--- src/rtl/xm23_dev_pkg.sv ---
// Shared XM23 device definitions: device indices, CSR bit layout, interrupt FSM states.
package xm23_dev_pkg;

  localparam int DEV_TIMER  = 0;
  localparam int DEV_KB     = 1;
  localparam int DEV_SCREEN = 2;
  localparam int DEV_TL     = 3;
  localparam int DEV_PB     = 4;

  localparam int CSR_IE     = 0;
  localparam int CSR_DBA    = 2;
  localparam int CSR_OF     = 3;
  localparam int CSR_PRI_LO = 5;
  localparam int CSR_PRI_W  = 3;

  localparam logic [3:0] VEC_BASE_DEF = 4'd8;

  typedef enum logic [1:0] {
    ST_IDLE = 2'd0,
    ST_REQ  = 2'd1,
    ST_HOLD = 2'd2
  } int_state_e;

  function automatic logic [2:0] csr_pri(input logic [7:0] csr);
    return csr[CSR_PRI_LO +: CSR_PRI_W];
  endfunction

endpackage

--- src/rtl/int_prio_sel.sv ---
// Combinational interrupt winner selection: highest priority among eligible sources,
// ties resolved by the first index found searching cyclically from 'start'.
module int_prio_sel #(
  parameter int NDEV = 5,
  parameter int IW   = (NDEV > 1) ? $clog2(NDEV) : 1
) (
  input  logic [NDEV-1:0]   elig,
  input  logic [3*NDEV-1:0] pri,
  input  logic [IW-1:0]     start,
  output logic [IW-1:0]     idx,
  output logic              valid
);

  logic [2:0] max_pri_s;
  logic       found_s;
  int         pos_s;

  // Find the highest priority, then the first matching source from the start pointer
  always_comb begin
    max_pri_s = 3'd0;
    valid     = 1'b0;
    idx       = '0;
    found_s   = 1'b0;
    pos_s     = 0;
    for (int i = 0; i < NDEV; i++) begin
      if (elig[i] && (!valid || (pri[3*i +: 3] > max_pri_s))) begin
        max_pri_s = pri[3*i +: 3];
        valid     = 1'b1;
      end else begin
        max_pri_s = max_pri_s;
      end
    end
    for (int k = 0; k < NDEV; k++) begin
      pos_s = int'(start) + k;
      if (pos_s >= NDEV) begin
        pos_s = pos_s - NDEV;
      end else begin
        pos_s = pos_s;
      end
      if (!found_s && elig[pos_s] && (pri[3*pos_s +: 3] == max_pri_s)) begin
        idx     = pos_s[IW-1:0];
        found_s = 1'b1;
      end else begin
        found_s = found_s;
      end
    end
  end

endmodule

--- src/rtl/int_ctrl.sv ---
// XM23 interrupt controller: DBA edge capture, priority arbitration, IDLE/REQ/HOLD handshake.
// Optional macro INT_CTRL_RR_TIE_EN enables round-robin tie breaking after each ack.
module int_ctrl
  import xm23_dev_pkg::*;
#(
  parameter int         NDEV     = 5,
  parameter logic [3:0] VEC_BASE = VEC_BASE_DEF
) (
  input  logic              Clock,
  input  logic              Reset_n,
  input  logic [8*NDEV-1:0] dev_csr,
  input  logic [2:0]        cpu_pri,
  input  logic              int_ack,
  output logic              int_req,
  output logic [3:0]        vect_num,
  output logic [2:0]        int_pri,
  output logic [NDEV-1:0]   pend
);

  localparam int IW = (NDEV > 1) ? $clog2(NDEV) : 1;

  int_state_e        state_r, state_n;
  logic [NDEV-1:0]   pend_r, pend_n, dba_hist_r, clr_s;
  logic [NDEV-1:0]   ie_s, dba_s, elig_s, rise_s;
  logic [3*NDEV-1:0] pri_s;
  logic              armed_r;
  logic [IW-1:0]     win_idx_r, win_idx_n, sel_idx_s, start_s;
  logic              sel_valid_s, ack_s;
  logic              req_r, req_n;
  logic [3:0]        vect_r, vect_n;
  logic [2:0]        pri_r, pri_n;
  logic              unused_csr_s;

  // Per-source CSR field decode and eligibility
  always_comb begin
    ie_s   = '0;
    dba_s  = '0;
    pri_s  = '0;
    elig_s = '0;
    for (int i = 0; i < NDEV; i++) begin
      ie_s[i]        = dev_csr[8*i + CSR_IE];
      dba_s[i]       = dev_csr[8*i + CSR_DBA];
      pri_s[3*i +: 3] = csr_pri(dev_csr[8*i +: 8]);
      elig_s[i]      = pend_r[i] & ie_s[i] & (pri_s[3*i +: 3] > cpu_pri);
    end
  end

  // The first sample after reset only seeds history, so a DBA already high is not an edge
  assign rise_s       = dba_s & ~dba_hist_r & {NDEV{armed_r}};
  assign unused_csr_s = ^{dev_csr, ack_s};

  int_prio_sel #(
    .NDEV (NDEV),
    .IW   (IW)
  ) u_sel (
    .elig  (elig_s),
    .pri   (pri_s),
    .start (start_s),
    .idx   (sel_idx_s),
    .valid (sel_valid_s)
  );

`ifdef INT_CTRL_RR_TIE_EN
  logic [IW-1:0] ptr_r;

  // Round-robin pointer: search begins just after the last acknowledged source
  always_ff @(negedge Clock or negedge Reset_n) begin
    if (!Reset_n) begin
      ptr_r <= '0;
    end else if (ack_s) begin
      ptr_r <= (int'(win_idx_r) == NDEV - 1) ? '0 : win_idx_r + 1'b1;
    end
  end

  assign start_s = ptr_r;
`else
  assign start_s = '0;
`endif

  // Next-state and next-output logic; a latched winner is never pre-empted
  always_comb begin
    state_n   = state_r;
    win_idx_n = win_idx_r;
    vect_n    = vect_r;
    pri_n     = pri_r;
    req_n     = 1'b0;
    clr_s     = '0;
    ack_s     = 1'b0;
    case (state_r)
      ST_IDLE: begin
        if (sel_valid_s) begin
          state_n   = ST_REQ;
          win_idx_n = sel_idx_s;
          vect_n    = 4'(VEC_BASE + 4'(sel_idx_s));
          pri_n     = pri_s[3*int'(sel_idx_s) +: 3];
          req_n     = 1'b1;
        end else begin
          state_n = ST_IDLE;
        end
      end
      ST_REQ: begin
        if (int_ack) begin
          clr_s[win_idx_r] = 1'b1;
          ack_s            = 1'b1;
          state_n          = ST_HOLD;
        end else if (!elig_s[win_idx_r]) begin
          state_n = ST_IDLE;
        end else begin
          req_n = 1'b1;
        end
      end
      ST_HOLD: begin
        state_n = ST_IDLE;
      end
      default: begin
        state_n = ST_IDLE;
      end
    endcase
    // A new edge on the acknowledged source beats the clear
    pend_n = (pend_r & ~clr_s) | rise_s;
  end

  // State, pending flags, edge history and registered outputs
  always_ff @(negedge Clock or negedge Reset_n) begin
    if (!Reset_n) begin
      state_r    <= ST_IDLE;
      pend_r     <= '0;
      dba_hist_r <= '0;
      armed_r    <= 1'b0;
      win_idx_r  <= '0;
      req_r      <= 1'b0;
      vect_r     <= 4'd0;
      pri_r      <= 3'd0;
    end else begin
      state_r    <= state_n;
      pend_r     <= pend_n;
      dba_hist_r <= dba_s;
      armed_r    <= 1'b1;
      win_idx_r  <= win_idx_n;
      req_r      <= req_n;
      vect_r     <= vect_n;
      pri_r      <= pri_n;
    end
  end

  assign int_req  = req_r;
  assign vect_num = vect_r;
  assign int_pri  = pri_r;
  assign pend     = pend_r;

endmodule

--- config.mk ---
export PLATFORM = asap7
export DESIGN_NAME = int_ctrl
export DESIGN_NICKNAME = d
export VERILOG_FILES = /design/src/rtl/xm23_dev_pkg.sv /design/src/rtl/int_prio_sel.sv /design/src/rtl/int_ctrl.sv
export SDC_FILE = /design/constraint.sdc
export NUM_CORES = 1
export LEC_CHECK = 0
export ABC_AREA = 0
export BUFFER_PORTS_ARGS = -buffer_cell BUFx2_ASAP7_75t_R
export CAP_MARGIN = 20
export CORE_ASPECT_RATIO = 0.7
export CORE_MARGIN = 3
export CORE_UTILIZATION = 60
export CORNER = WC
export DETAILED_ROUTE_END_ITERATION = 10
export MAX_ROUTING_LAYER = M5
export PLACE_DENSITY = 0.94
export SETUP_SLACK_MARGIN = 2.0
export SYNTH_ARGS = -nofsm -noshare
export SYNTH_HDL_FRONTEND = slang
export SYNTH_HIERARCHICAL = 1
export SYNTH_MINIMUM_KEEP_SIZE = 0
export SYNTH_SLANG_ARGS = --single-unit
--- constraint.sdc ---
# times in ps, capacitances in fF
create_clock -name Clock -period 2800 [get_ports Clock]
set_input_delay 140 -clock Clock [delete_from_list [all_inputs] [get_ports Clock]]
set_output_delay 140 -clock Clock [all_outputs]
set_load 5 [all_outputs]
--- asap7_excerpts/config.mk ---
# Some lines of asap7/config.mk
# The design's config.mk overrides what is set with ?=.
export DONT_USE_CELLS          = *x1p*_ASAP7* *xp*_ASAP7*
export DONT_USE_CELLS          += SDF* ICG*
export IO_PLACER_H             ?= M4
export IO_PLACER_V             ?= M5
export MIN_ROUTING_LAYER       ?= M2
export MIN_CLK_ROUTING_LAYER   ?= M4
export MAX_ROUTING_LAYER       ?= M7
--- asap7_excerpts/tech.lef ---
# Some lines of asap7/lef/asap7_tech_1x_201209.lef
LAYER M2
  TYPE ROUTING ;
  DIRECTION HORIZONTAL ;
  WIDTH 0.018 ;
  PITCH 0.045 0.036 ;
END M2
LAYER M3
  TYPE ROUTING ;
  DIRECTION VERTICAL ;
  PITCH 0.036 ;
  WIDTH 0.018 ;
END M3
LAYER M4
  TYPE ROUTING ;
  DIRECTION HORIZONTAL ;
  PITCH 0.048 ;
  WIDTH 0.024 ;
END M4
LAYER M5
  TYPE ROUTING ;
  DIRECTION VERTICAL ;
  PITCH 0.048 ;
  WIDTH 0.024 ;
END M5
LAYER M6
  TYPE ROUTING ;
  DIRECTION HORIZONTAL ;
  PITCH 0.064 ;
  WIDTH 0.032 ;
END M6
LAYER M7
  TYPE ROUTING ;
  DIRECTION VERTICAL ;
  PITCH 0.064 ;
  WIDTH 0.032 ;
  TYPE ROUTING ;
  DIRECTION VERTICAL ;
END M7
# Some lines of asap7/lef/asap7sc7p5t_28_R_1x_220121a.lef
SITE asap7sc7p5t
  CLASS CORE ;
  SIZE 0.054 BY 0.270 ;
END asap7sc7p5t
--- asap7_excerpts/setRC.tcl ---
# Some lines of asap7/setRC.tcl
# Resistance in kohm and capacitance in fF, per um of wire. Final timing uses extracted values instead.
set_layer_rc -layer M2 -resistance 4.62311E-02 -capacitance 1.84542E-01
set_layer_rc -layer M3 -resistance 3.63251E-02 -capacitance 1.53955E-01
set_layer_rc -layer M4 -resistance 2.03083E-02 -capacitance 1.89434E-01
set_layer_rc -layer M5 -resistance 1.93005E-02 -capacitance 1.71593E-01
set_layer_rc -layer M6 -resistance 1.18619E-02 -capacitance 1.76146E-01
set_layer_rc -layer M7 -resistance 1.25311E-02 -capacitance 1.47030E-01
set_wire_rc -signal -resistance 3.23151E-02 -capacitance 1.73323E-01
set_wire_rc -clock -resistance 5.13971E-02 -capacitance 1.44549E-01
--- asap7_excerpts/cells.lib ---
/* An excerpt, not the whole library; the values are those that the flow read. Cells: for some kinds
   of gate, the type with the most total area after synthesis of the first run. Units and nominal
   conditions, the same in each file, are given once. Everything else is left out. */
/* asap7/lib/NLDM/asap7sc7p5t_AO_RVT_SS_nldm_211120.lib.gz */
library (asap7sc7p5t_AO_RVT_SS_nldm_211120) {
  delay_model : table_lookup;
  capacitive_load_unit (1,ff);
  leakage_power_unit : "1pW";
  time_unit : "1ps";
  voltage_unit : "1V";
  nom_temperature : 100;
  nom_voltage : 0.63;
  operating_conditions (PVT_0P63V_100C) {
    process : 1;
    temperature : 100;
    voltage : 0.63;
  }
  cell (AO21x1_ASAP7_75t_R) {
    area : 0.08748;
    leakage_power () {
      value : 1595.57;
    }
    pin (Y) {
      direction : output;
      function : "(A1 * A2) + (B)";
    }
    pin (A1) {
      direction : input;
      capacitance : 0.514506;
    }
    pin (A2) {
      direction : input;
      capacitance : 0.528252;
    }
    pin (B) {
      direction : input;
      capacitance : 0.529141;
    }
  }
}
/* asap7/lib/NLDM/asap7sc7p5t_OA_RVT_SS_nldm_211120.lib.gz */
library (asap7sc7p5t_OA_RVT_SS_nldm_211120) {
  cell (OA211x2_ASAP7_75t_R) {
    area : 0.11664;
    leakage_power () {
      value : 2244.72;
    }
    pin (Y) {
      direction : output;
      function : "(A1 * B * C) + (A2 * B * C)";
    }
    pin (A1) {
      direction : input;
      capacitance : 0.452518;
    }
    pin (A2) {
      direction : input;
      capacitance : 0.481403;
    }
    pin (B) {
      direction : input;
      capacitance : 0.364942;
    }
    pin (C) {
      direction : input;
      capacitance : 0.375156;
    }
  }
}
/* asap7/lib/NLDM/asap7sc7p5t_SEQ_RVT_SS_nldm_220123.lib */
library (asap7sc7p5t_SEQ_RVT_SS_nldm_220123) {
  cell (DFFASRHQNx1_ASAP7_75t_R) {
    area : 0.37908;
    leakage_power () {
      value : 4004.39;
    }
    pin (QN) {
      direction : output;
      function : "IQN";
    }
    pin (CLK) {
      direction : input;
      capacitance : 0.433982;
    }
    pin (D) {
      direction : input;
      capacitance : 0.527811;
    }
    pin (RESETN) {
      direction : input;
      capacitance : 0.704025;
    }
    pin (SETN) {
      direction : input;
      capacitance : 1.02641;
    }
    ff (IQN,IQNN) {
      clear : "!SETN";
      clocked_on : "CLK";
      next_state : "!D";
      preset : "!RESETN";
    }
  }
}
/* asap7/lib/NLDM/asap7sc7p5t_SIMPLE_RVT_SS_nldm_211120.lib.gz */
library (asap7sc7p5t_SIMPLE_RVT_SS_nldm_211120) {
  cell (AND3x1_ASAP7_75t_R) {
    area : 0.08748;
    leakage_power () {
      value : 1507.8;
    }
    pin (Y) {
      direction : output;
      function : "(A * B * C)";
    }
    pin (A) {
      direction : input;
      capacitance : 0.548668;
    }
    pin (B) {
      direction : input;
      capacitance : 0.511133;
    }
    pin (C) {
      direction : input;
      capacitance : 0.510343;
    }
  }
}
# Word-level counts from Yosys, hierarchy flattened
# Index checks and enable logic that the tools add are counted.
dict set report word_totals {
  regBits 24
  inputBits 46
  out_inout_bits 13
  word_cells 105
}
dict set report classes {
  n_addsub 1
  multipliers 1
  magnitude_cmp 11
  n_eq_ne 7
  shift 1
  n_mux 32
  n_bitwise 16
  n_reduce_logical 28
}
# operator count
set ops {}
lappend ops {{$gt A3 B3 Y1} 9}
lappend ops {{$mux W3} 6}
lappend ops {{$mux W1} 16}
lappend ops {{$and A5 B5 Y5} 3}
lappend ops {{$eq A3 B3 Y1} 5}
lappend ops {{$shiftx A15 B6 Y3} 1}
lappend ops {{$logic_and A1 B1 Y1} 14}
lappend ops {{$and A1 B1 Y1} 10}
lappend ops {{$mux W5} 2}
lappend ops {{$not A5 Y5} 2}
lappend ops {{$logic_not A1 Y1} 8}
lappend ops {{$mux W2} 4}
lappend ops {{$mul A2 B3 Y5 const A} 1}
lappend ops {{$or A5 B5 Y5} 1}
lappend ops {{$add A4 B3 Y4 const A} 1}
lappend ops {{$logic_or A1 B1 Y1} 4}
lappend ops {{$lt A3 B4 Y1 const B} 1}
lappend ops {{$pmux W2 S2} 1}
lappend ops {{$bmux W1 S3} 1}
lappend ops {{$demux W1 S3} 1}
lappend ops {{$ge A3 B1 Y1 const B} 1}
lappend ops {{$ne A3 B3 Y1 const B} 1}
lappend ops {{$eq A2 B1 Y1 const B} 1}
lappend ops {{$logic_not A2 Y1} 1}
lappend ops {{2 further kinds} 2}

# Longest topological paths before layout
# Gate-level depths: netlist of the first run.
dict set report logic_depth {
  word_depth 40
  depth_mapped 28
  depth_no_buf 24
}

# Cells and area by module
# Netlist of the first run, hierarchy kept.
# module n_inst cells_each area_each_um2 seq_area_each_um2
set modules_own_cells {}
lappend modules_own_cells {int_prio_sel 1 493 47.837 0.000}
lappend modules_own_cells {int_ctrl 1 139 18.939 7.961}

# The excerpt's cells in the synthesized netlist of the first run
# cell_type count total_area_um2
set synth_cell_usage {}
lappend synth_cell_usage {DFFASRHQNx1 21 7.961}
lappend synth_cell_usage {AND3x1 58 5.074}
lappend synth_cell_usage {AO21x1 54 4.724}
lappend synth_cell_usage {OA211x2 36 4.199}
lappend synth_cell_usage {{types not in the excerpt (40)} 463 44.819}
lappend synth_cell_usage {{all cells} 632 66.776}

==> results of run 1 <==
-- cells in the mapped netlist, types with 3 or more instances --
cell type	n	share of area, %
BUFx2	48	5.2
AO211x2	9	3.1
AND3x1	58	7.6
AOI21x1	20	3.5
NAND2x1	47	6.2
AO221x1	12	2.6
OR3x1	42	5.5
OR5x1	3	0.52
NAND3x1	3	0.72
AO21x1	54	7.1
NOR3x1	3	0.72
OR2x2	11	1.4
OR4x1	8	1.2
AND2x2	36	4.7
AND5x1	5	0.87
OAI21x1	9	1.6
AO222x2	4	1.0
OA211x2	36	6.3
OA21x2	37	5.7
AO22x1	9	1.8
NOR2x1	25	3.3
INVx1	67	4.4
DFFASRHQNx1	21	12
BUFx6f	3	0.66
AOI211x1	9	2.4
AOI22x1	6	1.3
AND4x1	13	2.0
AO32x1	13	2.3
-- stage by stage --
stage          util (%)  worst slack [ps]
3_3_place_gp       67.0             -2.20
6_report           68.2              37.7
3_5_place_dp       67.0             -29.8
2_1_floorplan         -              30.4
4_1_cts            68.2              72.3
5_1_grt            68.2              23.7
-- metal layers --
metal / track usage (%) / wire length [um] / up-vias
M4: 3.26 / 410 / 106
M1: - / - / 2420
M6: - / 0 / 0
M5: 2.11 / 85 / 0
M3: 15.9 / 922 / 912
M7: - / 0 / -
M2: 17.8 / 553 / 3463
-- path summary, 6_finish.rpt --
kind | start | endpoint | slack, ps | depth (start not counted)
min in group asynchronous | Reset_n | pend[2]$_DFF_NN0_ | 1453 | 1
max in group asynchronous | Reset_n | int_pri[2]$_DFFE_NN0P_ | 1309 | 1
setup reg to reg | pend[0]$_DFF_NN0_ | int_pri[0]$_DFFE_NN0P_ | 1412 | 26
hold reg to reg | vect_num[3]$_DFFE_NN0P_ | vect_num[3]$_DFFE_NN0P_ | 82 | 1
hold / removal | vect_num[3]$_DFFE_NN0P_ | vect_num[3]$_DFFE_NN0P_ | 82 | 1
setup / recovery | cpu_pri[2] | int_pri[0]$_DFFE_NN0P_ | 38 | 26
-- placed cells by master (no fill, tap or decap), types with 13 or more instances in the layout --
master and n:
NOR2x1 25, AND2x2 36, OR3x1 42, AO32x1 13
AND4x1 13, AO21x1 54, INVx1 88, TIEHIx1 22
BUFx2 68, NAND2x1 47, OA21x2 37, OA211x2 36
AND3x1 58, DFFASRHQNx1 21, AOI21x1 20
-- cell families after synthesis --
group | after synthesis
xor gates and xnor gates | 2
AOI/OAI and AO/OA | 226
and+or+nand+nor | 256
other | 2
adders and majority gates | 2
buffers and inverters | 123
DFF | 21
-- power groups by stage --
stage	logic, mW	registers, mW	clock network [mW]
5_1_grt	0.0519	0.0122	0.00752
2_1_floorplan	0.0417	0.0118	0.00136
4_1_cts	0.0489	0.0120	0.00684
6_report	0.0504	0.0120	0.00699
3_5_place_dp	0.0487	0.0121	0.00136
3_3_place_gp	0.0476	0.0120	0.00136
-- state kept, by name (all words and copies together), names as in the netlist --
name,flops
win_idx_r,2
pend,5
state_r,2
armed_r,1
int_req,1
dba_hist_r,5
vect_num,2
int_pri,3
-- area by class of cell --
type / instances / area, um^2
inverters: 68 / 3.02
clock buffers: 3 / 0.306
multi-input cells: 486 / 51.3
flip-flops and latches: 21 / 7.96
clock inverters: 22 / 0.962
tie cells: 27 / 1.18
repair buffers: 70 / 5.25
well taps: 62 / 1.81
fillers: 498 / 33.5
-- worst max-delay path, delay by kind of cell --
| family | cells | cell delay, ps |
|---|---|---|
| and+or+nand+nor | 10 | 534 |
| AOI/OAI and AO/OA | 11 | 558 |
| buffers and inverters | 5 | 193 |
==> metrics.txt, run 1 <==
status complete, no violations; Clock transition at path regs 19 ps; post-DR vias/cell 9.09; Placed Instances 735; GRT overflow 0; average wire per standard cell 2.60 um; first-pass iteration count of the detailed router 6; Max IR drop VDD about 0.35 mV; pin count of the biggest net entering global routing 56; CP max stage cell OR5x1; Area after DPL roughly 71 um^2; CTS max path bufs 2; synthesis-to-finish area growth 7.49%; synthesized cell area ~67 um^2; FP Rows 31; hold crit path type reg -> reg; crit end category register; post-synthesis sequential area ratio between 10% and 20%; number of antenna repair diodes 0; Most Frequent Cell on Critical Path OA211x2; ys flop type DFFASRHQNx1; Critical Path Fanout Max 10; Sw Ratio between 50% and 60%; Yosys cell types 44; PD cells 967 nW/um^2; Clock power frac 10.1%; largest family of logic cells by synthesized area compound AO/OA/AOI/OAI gates; share of cells above drive strength 1 31.6%; Setup violations, final 0; hold slack slightly above 80 ps; RSZ-0062 raised after global routing no; crit start category input port; hold_buf cts 0; HPWL after DPL 1.48 mm; Crit path largest cell delay 100 ps; Slew @ Worst Pin 273 ps; post-synthesis register bit count 21; WP data arrival 1434 ps; number of global-route vias before repair 5961; XOR/XNOR Fraction of Synth Area 0.480%; total of max-cap violations 0; Reg power frac between 10% and 20%; WL final 1.97 mm; IO Count 59; post-layout instance area 71.8 um^2; Psw 0.0347 mW; net total in the final layout 744; clock latency on the worst-skew pair between 100 and 150 ps; area share of fa/ha/maj cells after synthesis less than 1%; Post-CTS Resized 0; global-route wire length before repair roughly 3.0 mm; total negative slack 0 ps; Final Hold Viols 0; CTS buffer count 3; worst rel slew slack around 15%; Mapped Cells 632; post-synthesis compound-gate area fraction 40.8%; Post-CTS Setup Bufs 0; Cell Count, Final, Fillers Out 759; Core Region 105 um^2; Final Max Tran Viols 0; Pint 0.0339 mW; simple-gate area share of the yosys netlist 35.1%; critical path class in -> reg; die area 276 um^2; GPL Wtd Cong 0.695; yosys synthesis warning count 33; Tot GR Track Use 10.5%; DRC viols 0; port buffer count 43; CTS Sinks 21; Tot Pwr just under 0.07 mW; Root Buffer BUFx4; ANT nets after route 0; Via Count just under 7000; ys async rst share 100%; H-Tree Depth 1; Worst EP required 1472 ps; CTS tree built; Max Clock Skew 8.66 ps; leakage power between 700 and 800 nW; Comb pwr share 72.6%; 1st-iter DRT viols 295; die height 14.8 um; initial core utilization 63.4%; Die Width 18.6 um; syn_area_per_cell 0.106 um^2
Power figures use the tool's default switching activity.
==> inputs of run 2 (changes only) <==
--- a/config.mk
+++ b/config.mk
@@ -13,8 +13,9 @@
 export CORE_UTILIZATION = 60
 export CORNER = WC
 export DETAILED_ROUTE_END_ITERATION = 10
+export GPL_TIMING_DRIVEN = 0
 export MAX_ROUTING_LAYER = M5
-export PLACE_DENSITY = 0.94
+export PLACE_DENSITY_LB_ADDON = 0.15
 export SETUP_SLACK_MARGIN = 2.0
 export SYNTH_ARGS = -nofsm -noshare
 export SYNTH_HDL_FRONTEND = slang
==> constraint.sdc (replaced) <==
# times in ps, capacitances in fF
create_clock -name Clock -period 3290 [get_ports Clock]
set_input_delay 164.5 -clock Clock [delete_from_list [all_inputs] [get_ports Clock]]
set_output_delay 164.5 -clock Clock [all_outputs]
set_load 5 [all_outputs]
==> run 2 against run 1 <==
Against the previous run: total power down 14%; die area is the same; count of clock-buffer cells in the layout unchanged; final cell count increased by 3.6%; critical path depth is 2 higher; highest routed layer unchanged; register-to-register slack improved by 470 ps; wire length increased by 4.6%; worst hold slack improved by 0.30 ps; global-route usage grew 0.74 points; via count fell by 1.8%; sequential share of layout area is 0.34 points lower; combinational power decreased by 13%.
==> metrics.txt, run 2 (synthesized netlist as in run 1, its figures left out) <==
status complete, no violations (unchanged); number of antenna repair diodes 0 (unchanged); most common cell after layout, fill and taps aside BUFx2 (was INVx1); Root Buffer BUFx4 (unchanged); Reg2Reg Depth 26 (unchanged); Setup violations, final 0 (unchanged); pin count of the biggest net entering global routing 22 (was 56); Sw Ratio 49.0% (was 50.0%); Max IR drop VDD 0.265 mV (was 0.350 mV); share of cells above drive strength 1 34.1% (was 31.6%); critical path class in -> reg (unchanged); die height 14.8 um (unchanged); Clock transition at path regs 19 ps (about the same); synthesis-to-finish area growth 10.9% (was 7.49%); ANT nets after route 0 (unchanged); Via Count 6778 (was 6901); Clock power frac 9.6% (was 10.1%); GRT overflow 0 (unchanged); hold crit path type reg -> reg (unchanged); total negative slack 0 ps (unchanged); PD cells 807 nW/um^2 (was 967 nW/um^2); die area 276 um^2 (unchanged); Reg power frac 17.0% (was 17.4%); H-Tree Depth 1 (unchanged); average wire per standard cell 2.62 um (was 2.60 um); DRC viols 0 (unchanged); DR WL M4 416 um (was 410 um); Final Max Tran Viols 0 (unchanged); crit start category input port (unchanged); post-DR vias/cell 8.62 (was 9.09); leakage power 838 nW (was 778 nW); WP data arrival 1514 ps (was 1434 ps); crit end category register (unchanged); initial core utilization 63.4% (unchanged); FP Rows 31 (unchanged); port buffer count 43 (unchanged); Comb pwr share 73.3% (was 72.6%); Placed Instances 762 (was 735); Worst EP required 1718 ps (was 1472 ps); CP max stage cell OR4x2 (was OR5x1); clock latency on the worst-skew pair 110 ps (was 111 ps); IO Count 59 (unchanged); first-pass iteration count of the detailed router 4 (was 6); net total in the final layout 771 (was 744); number of global-route vias before repair 6048 (was 5961); post-layout instance area 74.0 um^2 (was 71.8 um^2); Slew @ Worst Pin 144 ps (was 273 ps); Pint 0.0296 mW (was 0.0339 mW); CTS buffer count 3 (unchanged); Die Width 18.6 um (unchanged); worst reg2reg startpoint pend[1]$_DFF_NN0_ (was pend[0]$_DFF_NN0_); Critical Path Fanout Max 10 (unchanged); RSZ-0062 raised after global routing no (unchanged); wl on M2 668 um (was 553 um); Max Clock Skew 9.02 ps (was 8.66 ps); Area after DPL 72.8 um^2 (was 70.6 um^2); M3 wire len 885 um (was 922 um); Cell Count, Final, Fillers Out 786 (was 759); Fill cells 590 (was 498); CTS tree built (unchanged); WL final 2.06 mm (was 1.97 mm); HPWL after DPL 1.64 mm (was 1.48 mm); hold_sp vect_num[3]$_DFFE_NN0P_ (unchanged); Tot GR Track Use 11.2% (was 10.5%); CTS max path bufs 2 (unchanged); 1st-iter DRT viols 233 (was 295); Core Region 105 um^2 (unchanged); most frequent cells in the layout BUFx2, INVx1, AND3x1, AO21x1, NAND2x1 (was INVx1, BUFx2, AND3x1, AO21x1, NAND2x1); Post-CTS Resized 0 (unchanged); CTS Sinks 21 (unchanged); Post-CTS Setup Bufs 0 (unchanged); hold_buf cts 0 (unchanged); worst rel slew slack 55.0% (was 14.7%); Critical Path Start cpu_pri[2] (unchanged); Psw 0.0293 mW (was 0.0347 mW); WHS Path Cells 1 (unchanged); GPL Wtd Cong 0.740 (was 0.695); total of max-cap violations 0 (unchanged); Layout Utilization 70.3% (was 68.2%); Tot Pwr 0.0598 mW (was 0.0694 mW); Final Hold Viols 0 (unchanged); global-route wire length before repair 3.15 mm (was 3.01 mm); Crit path largest cell delay 95 ps (was 100 ps)
==> run 2: changes by cell type in the layout (fill, tap and decap cells not counted), sizes merged <==
cell	delta
BUF	+27
==> run 2: path summary, 6_finish.rpt <==
check,slack [ps],end
max in group asynchronous,1531,int_req$_DFF_NN0_
max,203,int_pri[1]$_DFFE_NN0P_
min in group asynchronous,1722,vect_num[2]$_DFFE_NN0P_
min reg2reg,82,vect_num[3]$_DFFE_NN0P_
max reg2reg,1878,int_pri[1]$_DFFE_NN0P_
min,82,vect_num[3]$_DFFE_NN0P_
==> run 2: power by group through the flow <==
stage / registers [mW] / clock network, mW / logic, mW
after detailed placement: 0.0103 / 0.00115 / 0.0427
after floorplan: 0.0100 / 0.00115 / 0.0356
final: 0.0102 / 0.00576 / 0.0438
after global placement: 0.0102 / 0.00115 / 0.0421
after global routing: 0.0103 / 0.00636 / 0.0454
after CTS: 0.0102 / 0.00575 / 0.0428
==> run 2: cell type report <==
cell class              instances  area [um^2]  area share, %
clock inverters                22        0.962           1.30
flip-flops and latches         21         7.96           10.8
repair buffers                 43         3.13           4.23
clock buffers                   3        0.306          0.414
plain buffers                  54         4.37           5.91
multi-input cells             486         51.3           69.3
inverters                      68         3.02           4.08
tie cells                      27         1.18           1.60
well taps                      62         1.81           2.44
==> run 2: critical path, delay by kind of cell <==
kind            cells  cell delay (ps)
compound gates     14              634
simple gates        8              487
buf+inv             6              218
==> run 2: metal layers <==
layer,up-vias,part of all wire (%),track usage (%)
M1,2474,-,-
M2,3496,32,20.5
M3,733,43,15.3
M4,75,20,4.31
M5,0,4.4,2.09
M6,0,0,-
M7,-,0,-
==> run 2: per-stage QoR <==
stage / setup slack, ps / hold WS [ps]
2_1_floorplan: 251 / 78.2
3_3_place_gp: 126 / 81.8
3_5_place_dp: 114 / 81.8
4_1_cts: 221 / 82.4
5_1_grt: 176 / 84.6
6_report: 203 / 82.4
